### config.mk
export PLATFORM = ihp-sg13g2
export DESIGN_NAME = inst_prefetch_queue
export DESIGN_NICKNAME = d
export VERILOG_FILES = /design/src/rtl/cpu_pkg.sv /design/src/rtl/inst_prefetch_queue_fifo.sv /design/src/rtl/inst_prefetch_queue.sv
export SDC_FILE = /design/constraint.sdc
export NUM_CORES = 1
export LEC_CHECK = 0
export BUFFER_PORTS_ARGS = -buffer_cell sg13g2_buf_2
export CAP_MARGIN = 20
export CORE_UTILIZATION = 25
export CTS_BUF_LIST = sg13g2_buf_16
export DETAILED_ROUTE_END_ITERATION = 16
export GPL_ROUTABILITY_DRIVEN = 0
export PLACE_DENSITY_LB_ADDON = 0.08
export RECOVER_POWER = 50
export SYNTH_ARGS = -nofsm -noshare
export SYNTH_HDL_FRONTEND = slang
export SYNTH_SLANG_ARGS = --single-unit
### constraint.sdc
create_clock -name clock -period 2.6 [get_ports clock]
set_clock_uncertainty 0.15 [all_clocks]
set_input_delay 0.13 -clock clock [delete_from_list [all_inputs] [get_ports clock]]
set_output_delay 0.13 -clock clock [all_outputs]
set_load 0.005 [all_outputs]
### src/rtl/cpu_pkg.sv
// Shared CPU types: instruction width, NOP encoding,
// brbus field positions and the prefetch queue entry.
package cpu_pkg;

  localparam int INST_W = 16;
  localparam logic [INST_W-1:0] NOP_INST = 16'h0000;

  localparam int BRBUS_VALID_BIT  = 17;
  localparam int BRBUS_TAKEN_BIT  = 16;
  localparam int BRBUS_OFFSET_MSB = 15;

  typedef struct packed {
    logic [15:0]       pc;
    logic [INST_W-1:0] inst;
  } inst_entry_t;

endpackage

### src/rtl/inst_prefetch_queue_fifo.sv
// ipq_fifo: DEPTH-entry queue of {pc, inst} with count.
// Ports: clock, reset, push_i, pop_i, flush_i, wdata_i,
//        head_o, full_o, empty_o. Flush beats push/pop.
module ipq_fifo
  import cpu_pkg::*;
#(
  parameter int DEPTH = 4
) (
  input  logic        clock,
  input  logic        reset,
  input  logic        push_i,
  input  logic        pop_i,
  input  logic        flush_i,
  input  inst_entry_t wdata_i,
  output inst_entry_t head_o,
  output logic        full_o,
  output logic        empty_o
);

  localparam int PTR_W = $clog2(DEPTH);
  localparam int CNT_W = PTR_W + 1;

  inst_entry_t      mem_q [DEPTH];
  logic [PTR_W-1:0] rd_ptr_q, rd_ptr_d;
  logic [PTR_W-1:0] wr_ptr_q, wr_ptr_d;
  logic [CNT_W-1:0] cnt_q, cnt_d;

  // Pointers wrap naturally since DEPTH is a power of two.
  always_comb begin
    rd_ptr_d = rd_ptr_q;
    wr_ptr_d = wr_ptr_q;
    cnt_d    = cnt_q;
    if (flush_i) begin
      rd_ptr_d = '0;
      wr_ptr_d = '0;
      cnt_d    = '0;
    end else begin
      if (push_i) wr_ptr_d = wr_ptr_q + PTR_W'(1);
      if (pop_i)  rd_ptr_d = rd_ptr_q + PTR_W'(1);
      unique case ({push_i, pop_i})
        2'b10:   cnt_d = cnt_q + CNT_W'(1);
        2'b01:   cnt_d = cnt_q - CNT_W'(1);
        default: cnt_d = cnt_q;
      endcase
    end
  end

  always_ff @(posedge clock or posedge reset) begin
    if (reset) begin
      rd_ptr_q <= '0;
      wr_ptr_q <= '0;
      cnt_q    <= '0;
    end else begin
      rd_ptr_q <= rd_ptr_d;
      wr_ptr_q <= wr_ptr_d;
      cnt_q    <= cnt_d;
    end
  end

  always_ff @(posedge clock) begin
    if (push_i && !flush_i) mem_q[wr_ptr_q] <= wdata_i;
  end

  assign head_o  = mem_q[rd_ptr_q];
  assign full_o  = (cnt_q == CNT_W'(DEPTH));
  assign empty_o = (cnt_q == '0);

endmodule

### src/rtl/inst_prefetch_queue.sv
// Instruction prefetch queue feeding decode via brbus.
// Ports: clock, reset, brbus, rom_addr, rom_data, inst,
//   inst_valid, inst_pc; flush_count if IPQ_FLUSH_STATS_EN.
module inst_prefetch_queue
  import cpu_pkg::*;
#(
  parameter int DEPTH = 4,
  parameter int PC_W  = 16
) (
  input  logic        clock,
  input  logic        reset,
  input  logic [17:0] brbus,
  output logic [11:0] rom_addr,
  input  logic [15:0] rom_data,
  output logic [15:0] inst,
  output logic        inst_valid,
  output logic [15:0] inst_pc
`ifdef IPQ_FLUSH_STATS_EN
  ,
  output logic [15:0] flush_count
`endif
);

  logic [PC_W-1:0] fetch_pc_q, fetch_pc_d;
  logic            push, pop, flush;
  logic            full, empty;
  logic [15:0]     target;
  inst_entry_t     wdata, head;

  assign flush = brbus[BRBUS_TAKEN_BIT] && !empty;
  assign pop   = brbus[BRBUS_VALID_BIT] && !empty
              && !brbus[BRBUS_TAKEN_BIT];
  // Pop frees a slot this edge, so a full queue still fetches.
  assign push  = (!full || pop) && !flush;

  // Branch target is relative to the head (the branch itself).
  assign target = (head.pc + brbus[BRBUS_OFFSET_MSB:0])
                & 16'hFFFE;

  assign wdata.pc   = 16'(fetch_pc_q);
  assign wdata.inst = rom_data;

  always_comb begin
    fetch_pc_d = fetch_pc_q;
    if (flush)     fetch_pc_d = PC_W'(target);
    else if (push) fetch_pc_d = fetch_pc_q + PC_W'(2);
  end

  always_ff @(posedge clock or posedge reset) begin
    if (reset) fetch_pc_q <= '0;
    else       fetch_pc_q <= fetch_pc_d;
  end

  ipq_fifo #(
    .DEPTH (DEPTH)
  ) u_fifo (
    .clock   (clock),
    .reset   (reset),
    .push_i  (push),
    .pop_i   (pop),
    .flush_i (flush),
    .wdata_i (wdata),
    .head_o  (head),
    .full_o  (full),
    .empty_o (empty)
  );

  assign rom_addr   = fetch_pc_q[12:1];
  assign inst_valid = !empty;
  assign inst       = empty ? NOP_INST : head.inst;
  assign inst_pc    = empty ? 16'h0000 : head.pc;

`ifdef IPQ_FLUSH_STATS_EN
  logic [15:0] flush_cnt_q, flush_cnt_d;

  always_comb begin
    flush_cnt_d = flush_cnt_q;
    if (flush && flush_cnt_q != 16'hFFFF)
      flush_cnt_d = flush_cnt_q + 16'd1;
  end

  always_ff @(posedge clock or posedge reset) begin
    if (reset) flush_cnt_q <= '0;
    else       flush_cnt_q <= flush_cnt_d;
  end

  assign flush_count = flush_cnt_q;
`endif

endmodule
==> results.sh, run 1 <==
export IMPL_status="finished with violations"
export IMPL_violations="fanout limit"
export IMPL_yosysTopAreaCell="dfrbpq_1"
export IMPL_n_antenna_cell=0
export IMPL_port_buffers=78
export IMPL_synth_top_cell_area_share=0.527
export IMPL_drive_gt1_frac=0.119
export IMPL_start_util=0.253
export IMPL_route_vias_total=5339
export IMPL_dpl_hpwl_mm=21.5
export IMPL_root_buffer="buf_16"
export IMPL_die_w_um=268
export IMPL_drt_pre_antenna_iters=4
export IMPL_synthFlopType="dfrbpq_1"
export IMPL_grt_pass1_vias=5854
export IMPL_postRouteWirelength_mm=28.5
export IMPL_slew_viol_final=0
export IMPL_arrival_ns=2.30
export IMPL_crit_required_ns=2.59
export IMPL_drc_errors=0
export IMPL_nets=973
export IMPL_syn_area_per_cell_um2=21.0
export IMPL_cts_max_path_buffers=3
export IMPL_holdCritPathClass="in2reg"
export IMPL_rows=61
export IMPL_wl_metal2_mm=15.0
export IMPL_cts_sinks=146
export IMPL_grt_pass1_wl_mm=43.4
export IMPL_cp_max_fo=5
export IMPL_report_power_total_mw=13.1
export IMPL_top_layer_used="Metal4"
export IMPL_groute_usage_overall=0.0534
export IMPL_cts_buffers=49
export IMPL_cts_reportedPaths_clkPinSlew_ns=0.02
export IMPL_maxCapViolations=0
export IMPL_p_leak_nw=2360
export IMPL_fillers=3421
export IMPL_endpoint_kind="flip-flop"
export IMPL_syn2layout_area_growth_pct=32.1
export IMPL_drtIter0Drc=198
export IMPL_synth_area_leaders="dfrbpq_1 53%, mux2_1 13%, mux4_1 8.7%"
export IMPL_routed_via_density=5.63
export IMPL_core_area_mm2=0.0536
export IMPL_die_area_mm2=0.0718
export IMPL_cts_tree="built"
export IMPL_dr_wl_metal3_mm=13.3
export IMPL_overflow=0
export IMPL_rsz0062_at_grt="no"
export IMPL_grt_max_degree=17
export IMPL_pin_count=81
export IMPL_synth_seq_cells=146
export IMPL_synthesis_area_mm2=0.0136
export IMPL_path_class="reg2reg"
export IMPL_drtAntennaViolNets=0
export IMPL_slew_headroom=0.825
export IMPL_synth_cells=646
export IMPL_fin_tns_setup_ns=0
export IMPL_start_kind="flip-flop"
export IMPL_htree_num_levels=5
export IMPL_dr_wl_metal4_um=216
export IMPL_final_area_mm2=0.0179
export IMPL_synth_distinct_cells=31
export IMPL_worst_slew_pin_slew_ns=0.439
export IMPL_fp_dieH_um=268
export IMPL_max_freq_mhz=433
export IMPL_nWellTaps=0
export IMPL_peakVddDrop_mv=8.37
export IMPL_finalHoldViolCount=0
export IMPL_seq_area_frac_synth=0.527
export IMPL_min_period_ns=2.31
export IMPL_placed_area_mm2=0.0152
export IMPL_drv_fanout=1
export IMPL_cellPowerDensity_mw_per_mm2=731
export IMPL_antenna_found_initial=0
export IMPL_insertion_delay_ns=0.30
export IMPL_min_period_over_period=0.889
export IMPL_wl_per_cell_um=30.0
export IMPL_setup_viol=0
export IMPL_yosys_warnings=1
[cells in the mapped netlist, types with 8 or more instances]
cell	instances
a21o_1	8
a21oi_1	21
a22oi_1	9
and2_1	11
buf_1	53
dfrbpq_1	146
inv_1	15
mux2_1	100
mux4_1	31
nand2_1	44
nand3_1	10
nor2_1	31
nor2b_1	33
o21ai_1	53
xnor2_1	22
xor2_1	9
[worst max-delay path: stages (launching register included)]
cell	delay, ns
dfrbpq_2	0.25
buf_4	0.17
mux4_1	0.29
o21ai_1	0.11
a21oi_1	0.10
a221oi_1	0.10
buf_2	0.13
buf_1	0.09
o21ai_1	0.07
and3_1	0.14
a221oi_1	0.16
buf_1	0.15
a21oi_2	0.08
xnor2_1	0.10
o21ai_1	0.08
[per-layer routing]
layer	vias to the layer above	track usage
Metal5	-	0
Metal2	2429	0.126
Metal4	0	0
Metal3	25	0.0914
Metal1	2885	-
[flip-flops by register name, summed over array words and instances, names as in the netlist]
| signal | flops |
|---|---|
| fetch_pc_q | 15 |
| u_fifo.cnt_q | 3 |
| u_fifo.mem_q | 124 |
| u_fifo.rd_ptr_q | 2 |
| u_fifo.wr_ptr_q | 2 |
[cell usage in the layout, fill, tap and decap left out, types with 6 or more instances in the layout]
cell,count
dfrbpq_1,144
tiehi,124
mux2_1,100
buf_1,96
buf_2,54
o21ai_1,53
buf_16,49
nand2_1,44
nor2b_1,33
nor2_1,31
mux4_1,31
inv_1,29
dlygate4sd3_1,24
xnor2_1,22
a21oi_1,21
and2_1,11
nand3_1,10
xor2_1,9
a22oi_1,9
a21o_1,8
a221oi_1,7
nand2b_1,6
[layout make-up]
type	instances	area [µm²]	area share
repair buffers	179	1680	0.0937
clock inverters	14	76.2	0.00425
multi-input cells	421	5800	0.324
inverters	15	81.6	0.00456
clock buffers	49	2220	0.124
flip-flops and latches	146	7160	0.399
tie cells	125	907	0.0506
[repair_timing]
item / CTS / global route
pin swaps: 1 / 1
setup buffers: 1 / 3
hold buffers: 24 / 0
gates resized for setup: 1 / 6
endpoints found under the setup margin: 9 / 12
endpoints found under the hold margin: 78 / 0
cloned: 0 / 0
[through the flow]
step / hold slack [ns] / instances / utilization / worst slack [ns]
2_1_floorplan: 0.103 / 769 / - / 0.404
3_3_place_gp: 0.123 / 858 / 0.285 / 0.0722
3_5_place_dp: 0.130 / 858 / 0.285 / 0.0126
4_1_cts: 0.0126 / 946 / 0.335 / 0.00107
5_1_grt: 0.0109 / 949 / 0.335 / 0.00734
6_report: 0.0440 / 949 / 0.335 / 0.290
[path summary, 6_finish.rpt]
check,from,depth (start not counted),endpoint,slack [ns]
worst max-delay path,u_fifo.rd_ptr_q[0]$_DFFE_PP0P_,14,fetch_pc_q[14]$_DFFE_PP0P_,0.29
worst min register to register,u_fifo.mem_q[0][29]$_DFFE_PP_,2,u_fifo.mem_q[0][29]$_DFFE_PP_,0.13
max in group asynchronous,reset,5,fetch_pc_q[9]$_DFFE_PP0P_,1.33
worst min-delay path,brbus[8],5,fetch_pc_q[8]$_DFFE_PP0P_,0.04
min in group asynchronous,reset,3,u_fifo.rd_ptr_q[1]$_DFFE_PP0P_,0.39
worst max register to register,u_fifo.rd_ptr_q[0]$_DFFE_PP0P_,14,fetch_pc_q[14]$_DFFE_PP0P_,0.29
[power by group]
group / switching (mW) / total, mW / internal [mW]
Sequential: 0.459 / 5.09 / 4.63
Combinational: 1.93 / 4.28 / 2.35
Clock: 0.986 / 3.73 / 2.74
Total: 3.37 / 13.1 / 9.72
[cell families after synthesis]
family,synth area share
and+or+nand+nor,0.0995
DFF,0.527
muxes,0.221
AOI/OAI and AO/OA,0.0738
buffers and inverters,0.0443
xor gates and xnor gates,0.0332
other,0.00107
(Power assumes the default switching activity.)
==> run 2: changes to the inputs <==
- CORE_UTILIZATION: 25 -> 59
- SYNTH_HIERARCHICAL: not set -> 1
==> run 2 against run 1 <==
  * The run still ends with fanout limit unresolved
  * Non-clock buffer count shrank 29
  * Sequential cell count rose by 4
  * Combinational power shrank 11%
  * Sequential share of layout area increased by 0.87 points
  * Via count down 1.9%
  * First-iteration DRC count rose by 36%
  * Die area is 50% lower
  * Synthesized cell count down 6.5%
  * Critical path depth decreased by 1
  * Clock-buffer cell count is the same
  * Core utilization grew 44 points
==> results.sh, run 2 <==
export IMPL_min_period_ns=2.44
export IMPL_final_area_mm2=0.0180
export IMPL_cts_max_path_buffers=3
export IMPL_path_class="reg2reg"
export IMPL_cts_sinks=150
export IMPL_start_kind="flip-flop"
export IMPL_postRouteWirelength_mm=25.2
export IMPL_setup_viol=0
export IMPL_synthesis_area_mm2=0.0140
export IMPL_synth_area_leaders="dfrbpq_1 52%, mux2_1 17%, mux4_1 8.7%"
export IMPL_cp_slowest_cell="dfrbpq_1"
export IMPL_placed_area_mm2=0.0154
export IMPL_die_area_mm2=0.0358
export IMPL_timing_hold_ws_ns=0.0257
export IMPL_nets=926
export IMPL_synth_distinct_cells=34
export IMPL_overflow=0
export IMPL_groute_usage_overall=0.0965
export IMPL_peakVddDrop_mv=15.9
export IMPL_final_cell_mix="150 x dfrbpq_1, 131 x mux2_1, 128 x tiehi"
export IMPL_p_leak_nw=488
export IMPL_status="finished with violations"
export IMPL_slowest_delay_ns=0.35
export IMPL_crit_required_ns=2.61
export IMPL_insertion_delay_ns=0.29
export IMPL_slew_viol_final=0
export IMPL_syn_area_per_cell_um2=23.2
export IMPL_cellPowerDensity_mw_per_mm2=709
export IMPL_endpoint_kind="flip-flop"
export IMPL_wl_per_cell_um=28.1
export IMPL_yosysTopAreaCell="dfrbpq_1"
export IMPL_htree_num_levels=5
export IMPL_n_antenna_cell=0
export IMPL_grt_max_degree=17
export IMPL_violations="fanout limit"
export IMPL_wl_metal2_mm=14.2
export IMPL_rows=40
export IMPL_top_register="u_fifo/mem_q"
export IMPL_post_place_ws_ns=0.179
export IMPL_antenna_found_initial=0
export IMPL_reg_top3="u_fifo/mem_q x128, fetch_pc_q x15, u_fifo/cnt_q x3"
export IMPL_fp_dieH_um=189
export IMPL_dr_wl_metal4_um=456
export IMPL_nWellTaps=0
export IMPL_root_buffer="buf_16"
export IMPL_cp_max_fo=8
export IMPL_synth_seq_cells=150
export IMPL_start_util=0.604
export IMPL_arrival_ns=2.45
export IMPL_mostFrequentLayoutCell="dfrbpq_1"
export IMPL_dpl_hpwl_mm=17.8
export IMPL_drv_fanout=1
export IMPL_cts_reportedPaths_clkPinSlew_ns=0.02
export IMPL_grt_pass1_vias=5734
export IMPL_core_area_mm2=0.0232
export IMPL_routed_via_density=5.84
export IMPL_drc_errors=0
export IMPL_syn2layout_area_growth_pct=28.5
export IMPL_synthFlopType="dfrbpq_1"
export IMPL_rr_startpoint="u_fifo/rd_ptr_q[0]$_DFFE_PP0P_"
export IMPL_synth_top_cell_area_share=0.524
export IMPL_route_vias_total=5240
export IMPL_min_period_over_period=0.940
export IMPL_drt_pre_antenna_iters=4
export IMPL_worst_slew_pin_slew_ns=0.398
export IMPL_cts_buffers=49
export IMPL_min_delay_start="brbus[5]"
export IMPL_pin_count=81
export IMPL_slew_headroom=0.841
export IMPL_synth_common_cells="150 x dfrbpq_1, 131 x mux2_1, 39 x nor2b_1"
export IMPL_yosys_warnings=4
export IMPL_drtIter0Drc=269
export IMPL_cp_top_family="simple AND/OR/NAND/NOR gates"
export IMPL_largest_reg_flops=128
export IMPL_holdCritPathClass="in2reg"
export IMPL_top_layer_used="Metal5"
export IMPL_finalNonFillerCells=898
export IMPL_grt_pass1_wl_mm=40.0
export IMPL_rsz0062_at_grt="no"
export IMPL_cts_tree="built"
export IMPL_dp_cells=814
export IMPL_cp_cell_sequence="buf_2 > mux4_1 > nor2_1 > nor2_1 > nand2_1 > a22oi_1 > nor4_1 > or3_1 > a21oi_1 > a21o_1 > o21ai_1 > xnor2_1 > a21oi_1"
export IMPL_max_freq_mhz=409
export IMPL_drtAntennaViolNets=0
export IMPL_seq_area_frac_synth=0.524
export IMPL_port_buffers=80
export IMPL_fin_ws_ns=0.156
export IMPL_drive_gt1_frac=0.144
export IMPL_yosysMostFrequentCell="dfrbpq_1"
export IMPL_finalHoldViolCount=0
export IMPL_die_w_um=189
export IMPL_dr_wl_metal3_mm=10.6
export IMPL_maxCapViolations=0
export IMPL_fin_tns_setup_ns=0
export IMPL_startpoint="u_fifo/rd_ptr_q[0]$_DFFE_PP0P_"
export IMPL_critPathBufInv=1
export IMPL_synth_cells=604
-- run 2: cell type report --
cell class / instances / area, µm²
tie cells: 132 / 958
repair buffers: 150 / 1400
clock inverters: 10 / 54.4
clock buffers: 49 / 2220
multi-input cells: 401 / 6000
inverters: 6 / 32.7
fillers: 873 / 5210
flip-flops and latches: 150 / 7350
-- run 2: worst register-to-register path: cells and delay by family (launching register included) --
family	cells	stage delay (ns)
flip-flops	1	0.35
buffers and inverters	1	0.24
XOR/XNOR	1	0.11
AO/OA/AOI/OAI	5	0.52
AND/OR/NAND/NOR	5	0.63
multiplexers	1	0.31
-- run 2: where the power goes --
group          switching, mW  total [mW]  internal (mW)
Sequential             0.507        5.24           4.73
Combinational           1.65        3.82           2.18
Clock                  0.974        3.71           2.74
Total                   3.13        12.8           9.65
-- run 2: per-stage QoR --
stage,util,total power [mW]
2_1_floorplan,-,8.09
5_1_grt,0.775,13.4
4_1_cts,0.774,12.8
6_report,0.775,12.8
3_3_place_gp,0.663,8.91
3_5_place_dp,0.663,9.04
-- run 2: cells by family after synthesis --
group / synth area share
other: 0.00104
DFF: 0.524
buffers and inverters: 0.0469
xor gates and xnor gates: 0.0466
and+or+nand+nor: 0.0942
muxes: 0.257
AOI/OAI and AO/OA: 0.0305
-- run 2: repair_timing --
action                     in CTS  in global routing
setup buffers                   0                  7
setup endpoints to repair       0                 55
hold endpoints to repair       66                  0
hold buffers                   18                  0
resized for setup               0                  0
-- run 2: routing by layer --
layer,vias up,global-route usage
Metal4,2,0.00162
Metal3,90,0.144
Metal1,2731,-
Metal5,-,0
Metal2,2417,0.252
-- run 2: path summary, 6_finish.rpt --
check | to | slack (ns) | cells after the start
min in group asynchronous | u_fifo/rd_ptr_q[0]$_DFFE_PP0P_ | 0.09 | 2
setup reg to reg | fetch_pc_q[11]$_DFFE_PP0P_ | 0.16 | 13
max in group asynchronous | fetch_pc_q[11]$_DFFE_PP0P_ | 1.86 | 3
setup / recovery | fetch_pc_q[11]$_DFFE_PP0P_ | 0.16 | 13
hold / removal | fetch_pc_q[6]$_DFFE_PP0P_ | 0.03 | 4
hold reg to reg | u_fifo/mem_q[3][5]$_DFFE_PP_ | 0.16 | 1
==> run 3: changes to the inputs <==
- CORE_UTILIZATION: 59 -> 50
==> run 3 against run 2 <==
  * The run still ends with fanout limit unresolved
  * Hold slack better by 0.0020 ns
  * Clock-buffer cell count stayed put
  * Sequential share of layout area is 0.12 points higher
  * Cell count unchanged
  * Critical endpoint is now fetch_pc_q[14]$_DFFE_PP0P_
==> results.sh, run 3 (synthesis results as in run 2) <==
export IMPL_r2r_cells=12
export IMPL_grt_pass1_wl_mm=39.4
export IMPL_cp_slowest_cell="mux4_1"
export IMPL_path_class="reg2reg"
export IMPL_drtAntennaViolNets=0
export IMPL_start_util=0.516
export IMPL_drive_gt1_frac=0.118
export IMPL_n_antenna_cell=0
export IMPL_final_cell_mix="150 x dfrbpq_1, 131 x mux2_1, 128 x tiehi"
export IMPL_cp_top_family="simple AND/OR/NAND/NOR gates"
export IMPL_dpl_hpwl_mm=18.2
export IMPL_overflow=0
export IMPL_slowest_delay_ns=0.34
export IMPL_rrSetupSlack_ns=0.24
export IMPL_status="finished with violations"
export IMPL_cts_sinks=150
export IMPL_rows=43
export IMPL_reg_top3="u_fifo/mem_q x128, fetch_pc_q x15, u_fifo/cnt_q x3"
export IMPL_path_common_cell="o21ai_1"
export IMPL_cts_reportedPaths_clkPinSlew_ns=0.02
export IMPL_fin_ws_ns=0.239
export IMPL_worst_slew_pin_slew_ns=0.616
export IMPL_syn2layout_area_growth_pct=28.1
export IMPL_drt_pre_antenna_iters=4
export IMPL_nets=926
export IMPL_min_period_over_period=0.908
export IMPL_start_kind="flip-flop"
export IMPL_nWellTaps=0
export IMPL_largest_reg_flops=128
export IMPL_p_leak_nw=725
export IMPL_post_place_ws_ns=0.150
export IMPL_peakVddDrop_mv=39.1
export IMPL_insertion_delay_ns=0.29
export IMPL_wl_metal2_mm=13.8
export IMPL_violations="fanout limit"
export IMPL_port_buffers=80
export IMPL_cts_max_path_buffers=3
export IMPL_rr_startpoint="u_fifo/rd_ptr_q[0]$_DFFE_PP0P_"
export IMPL_groute_usage_overall=0.0828
export IMPL_wl_per_cell_um=27.5
export IMPL_route_vias_total=5175
export IMPL_r2r_end="fetch_pc_q[14]$_DFFE_PP0P_"
export IMPL_finalHoldViolCount=0
export IMPL_fin_tns_setup_ns=0
export IMPL_drc_errors=0
export IMPL_endpoint_kind="flip-flop"
export IMPL_critPathBufInv=2
export IMPL_cts_setup_buffers=0
export IMPL_grt_max_degree=17
export IMPL_drv_fanout=1
export IMPL_slew_headroom=0.754
export IMPL_postRouteWirelength_mm=24.7
export IMPL_dr_wl_metal3_mm=10.5
export IMPL_htree_num_levels=5
export IMPL_min_period_ns=2.36
export IMPL_pin_count=81
export IMPL_slew_viol_final=0
export IMPL_root_buffer="buf_16"
export IMPL_hold_depth=5
export IMPL_cp_max_fo=8
export IMPL_die_w_um=202
export IMPL_rsz0062_at_grt="no"
export IMPL_cellPowerDensity_mw_per_mm2=706
export IMPL_cts_buffers=49
export IMPL_setup_viol=0
export IMPL_cp_cell_sequence="buf_2 > buf_1 > mux4_1 > o21ai_1 > o21ai_1 > nor4_1 > or3_1 > o21ai_1 > nand4_1 > nand3_1 > and4_1 > nor3_1"
export IMPL_core_area_mm2=0.0272
export IMPL_die_area_mm2=0.0410
export IMPL_mostFrequentLayoutCell="dfrbpq_1"
export IMPL_hold_end="fetch_pc_q[8]$_DFFE_PP0P_"
export IMPL_max_freq_mhz=424
export IMPL_routed_via_density=5.76
export IMPL_antenna_found_initial=0
export IMPL_dr_wl_metal4_um=470
export IMPL_drtIter0Drc=230
export IMPL_holdCritPathClass="in2reg"
export IMPL_arrival_ns=2.37
export IMPL_maxCapViolations=0
export IMPL_cts_tree="built"
export IMPL_min_delay_start="brbus[8]"
export IMPL_top_register="u_fifo/mem_q"
export IMPL_grt_pass1_vias=5617
export IMPL_crit_required_ns=2.61
export IMPL_fp_dieH_um=202
-- run 3: cell types whose count changed in the layout (fill, tap and decap cells not counted), sizes merged --
cell	change
buf	-3
dlygate4sd3	+3
-- run 3: area by class of cell --
| type | instances | area, µm² |
|---|---|---|
| fillers | 1243 | 9190 |
| flip-flops and latches | 150 | 7350 |
| multi-input cells | 401 | 5970 |
| clock buffers | 49 | 2220 |
| repair buffers | 150 | 1370 |
| tie cells | 132 | 958 |
| clock inverters | 10 | 54.4 |
| inverters | 6 | 32.7 |
-- run 3: per-layer routing --
metal   GRT usage  vias to the layer above  share of wire
Metal2      0.217                     2352           0.56
Metal5          0                        -        0.00049
Metal4   0.000432                        2          0.019
Metal1          -                     2733              -
Metal3      0.124                       88           0.42
-- run 3: where the power goes --
part / switching [mW] / internal [mW]
clock network: 0.964 / 2.74
registers: 0.502 / 4.73
logic: 1.60 / 2.14
-- run 3: worst reg2reg max path: stages (launching register included) --
cell      delay, ns
dfrbpq_1       0.28
buf_2          0.21
buf_1          0.20
mux4_1         0.34
o21ai_1        0.11
o21ai_1        0.10
nor4_1         0.15
or3_1          0.17
o21ai_1        0.10
nand4_1        0.07
nand3_1        0.13
and4_1         0.13
nor3_1         0.10
-- run 3: how the worst max path moves through the flow --
stage	to	slack, ns	cells past startpoint	from
3_5_place_dp	fetch_pc_q[14]$_DFFE_PP0P_	0.15	12	u_fifo/rd_ptr_q[0]$_DFFE_PP0P_
4_1_cts	fetch_pc_q[14]$_DFFE_PP0P_	0.16	12	u_fifo/rd_ptr_q[0]$_DFFE_PP0P_
5_1_grt	fetch_pc_q[11]$_DFFE_PP0P_	0.06	12	u_fifo/rd_ptr_q[0]$_DFFE_PP0P_
3_3_place_gp	fetch_pc_q[14]$_DFFE_PP0P_	0.21	12	u_fifo/rd_ptr_q[0]$_DFFE_PP0P_
6_report	fetch_pc_q[14]$_DFFE_PP0P_	0.24	12	u_fifo/rd_ptr_q[0]$_DFFE_PP0P_
2_1_floorplan	fetch_pc_q[11]$_DFFE_PP0P_	0.35	14	u_fifo/rd_ptr_q[0]$_DFFE_PP0P_
-- run 3: per-stage QoR --
step	utilization	cell area (µm²)	hold WS [ns]	cells	power [mW]
after detailed placement	0.568	15400	0.159	818	9.05
after global placement	0.568	15400	0.158	818	8.94
final	0.661	18000	0.0276	898	12.7
after CTS	0.665	18000	0.00196	898	12.8
after global routing	0.661	18000	0.0301	898	13.3
after floorplan	-	15000	0.109	734	8.09
-- run 3: repair_timing --
action	in CTS	in global routing
endpoints found under the setup margin	0	2
hold buffers	21	0
resized for setup	0	1
endpoints found under the hold margin	68	0
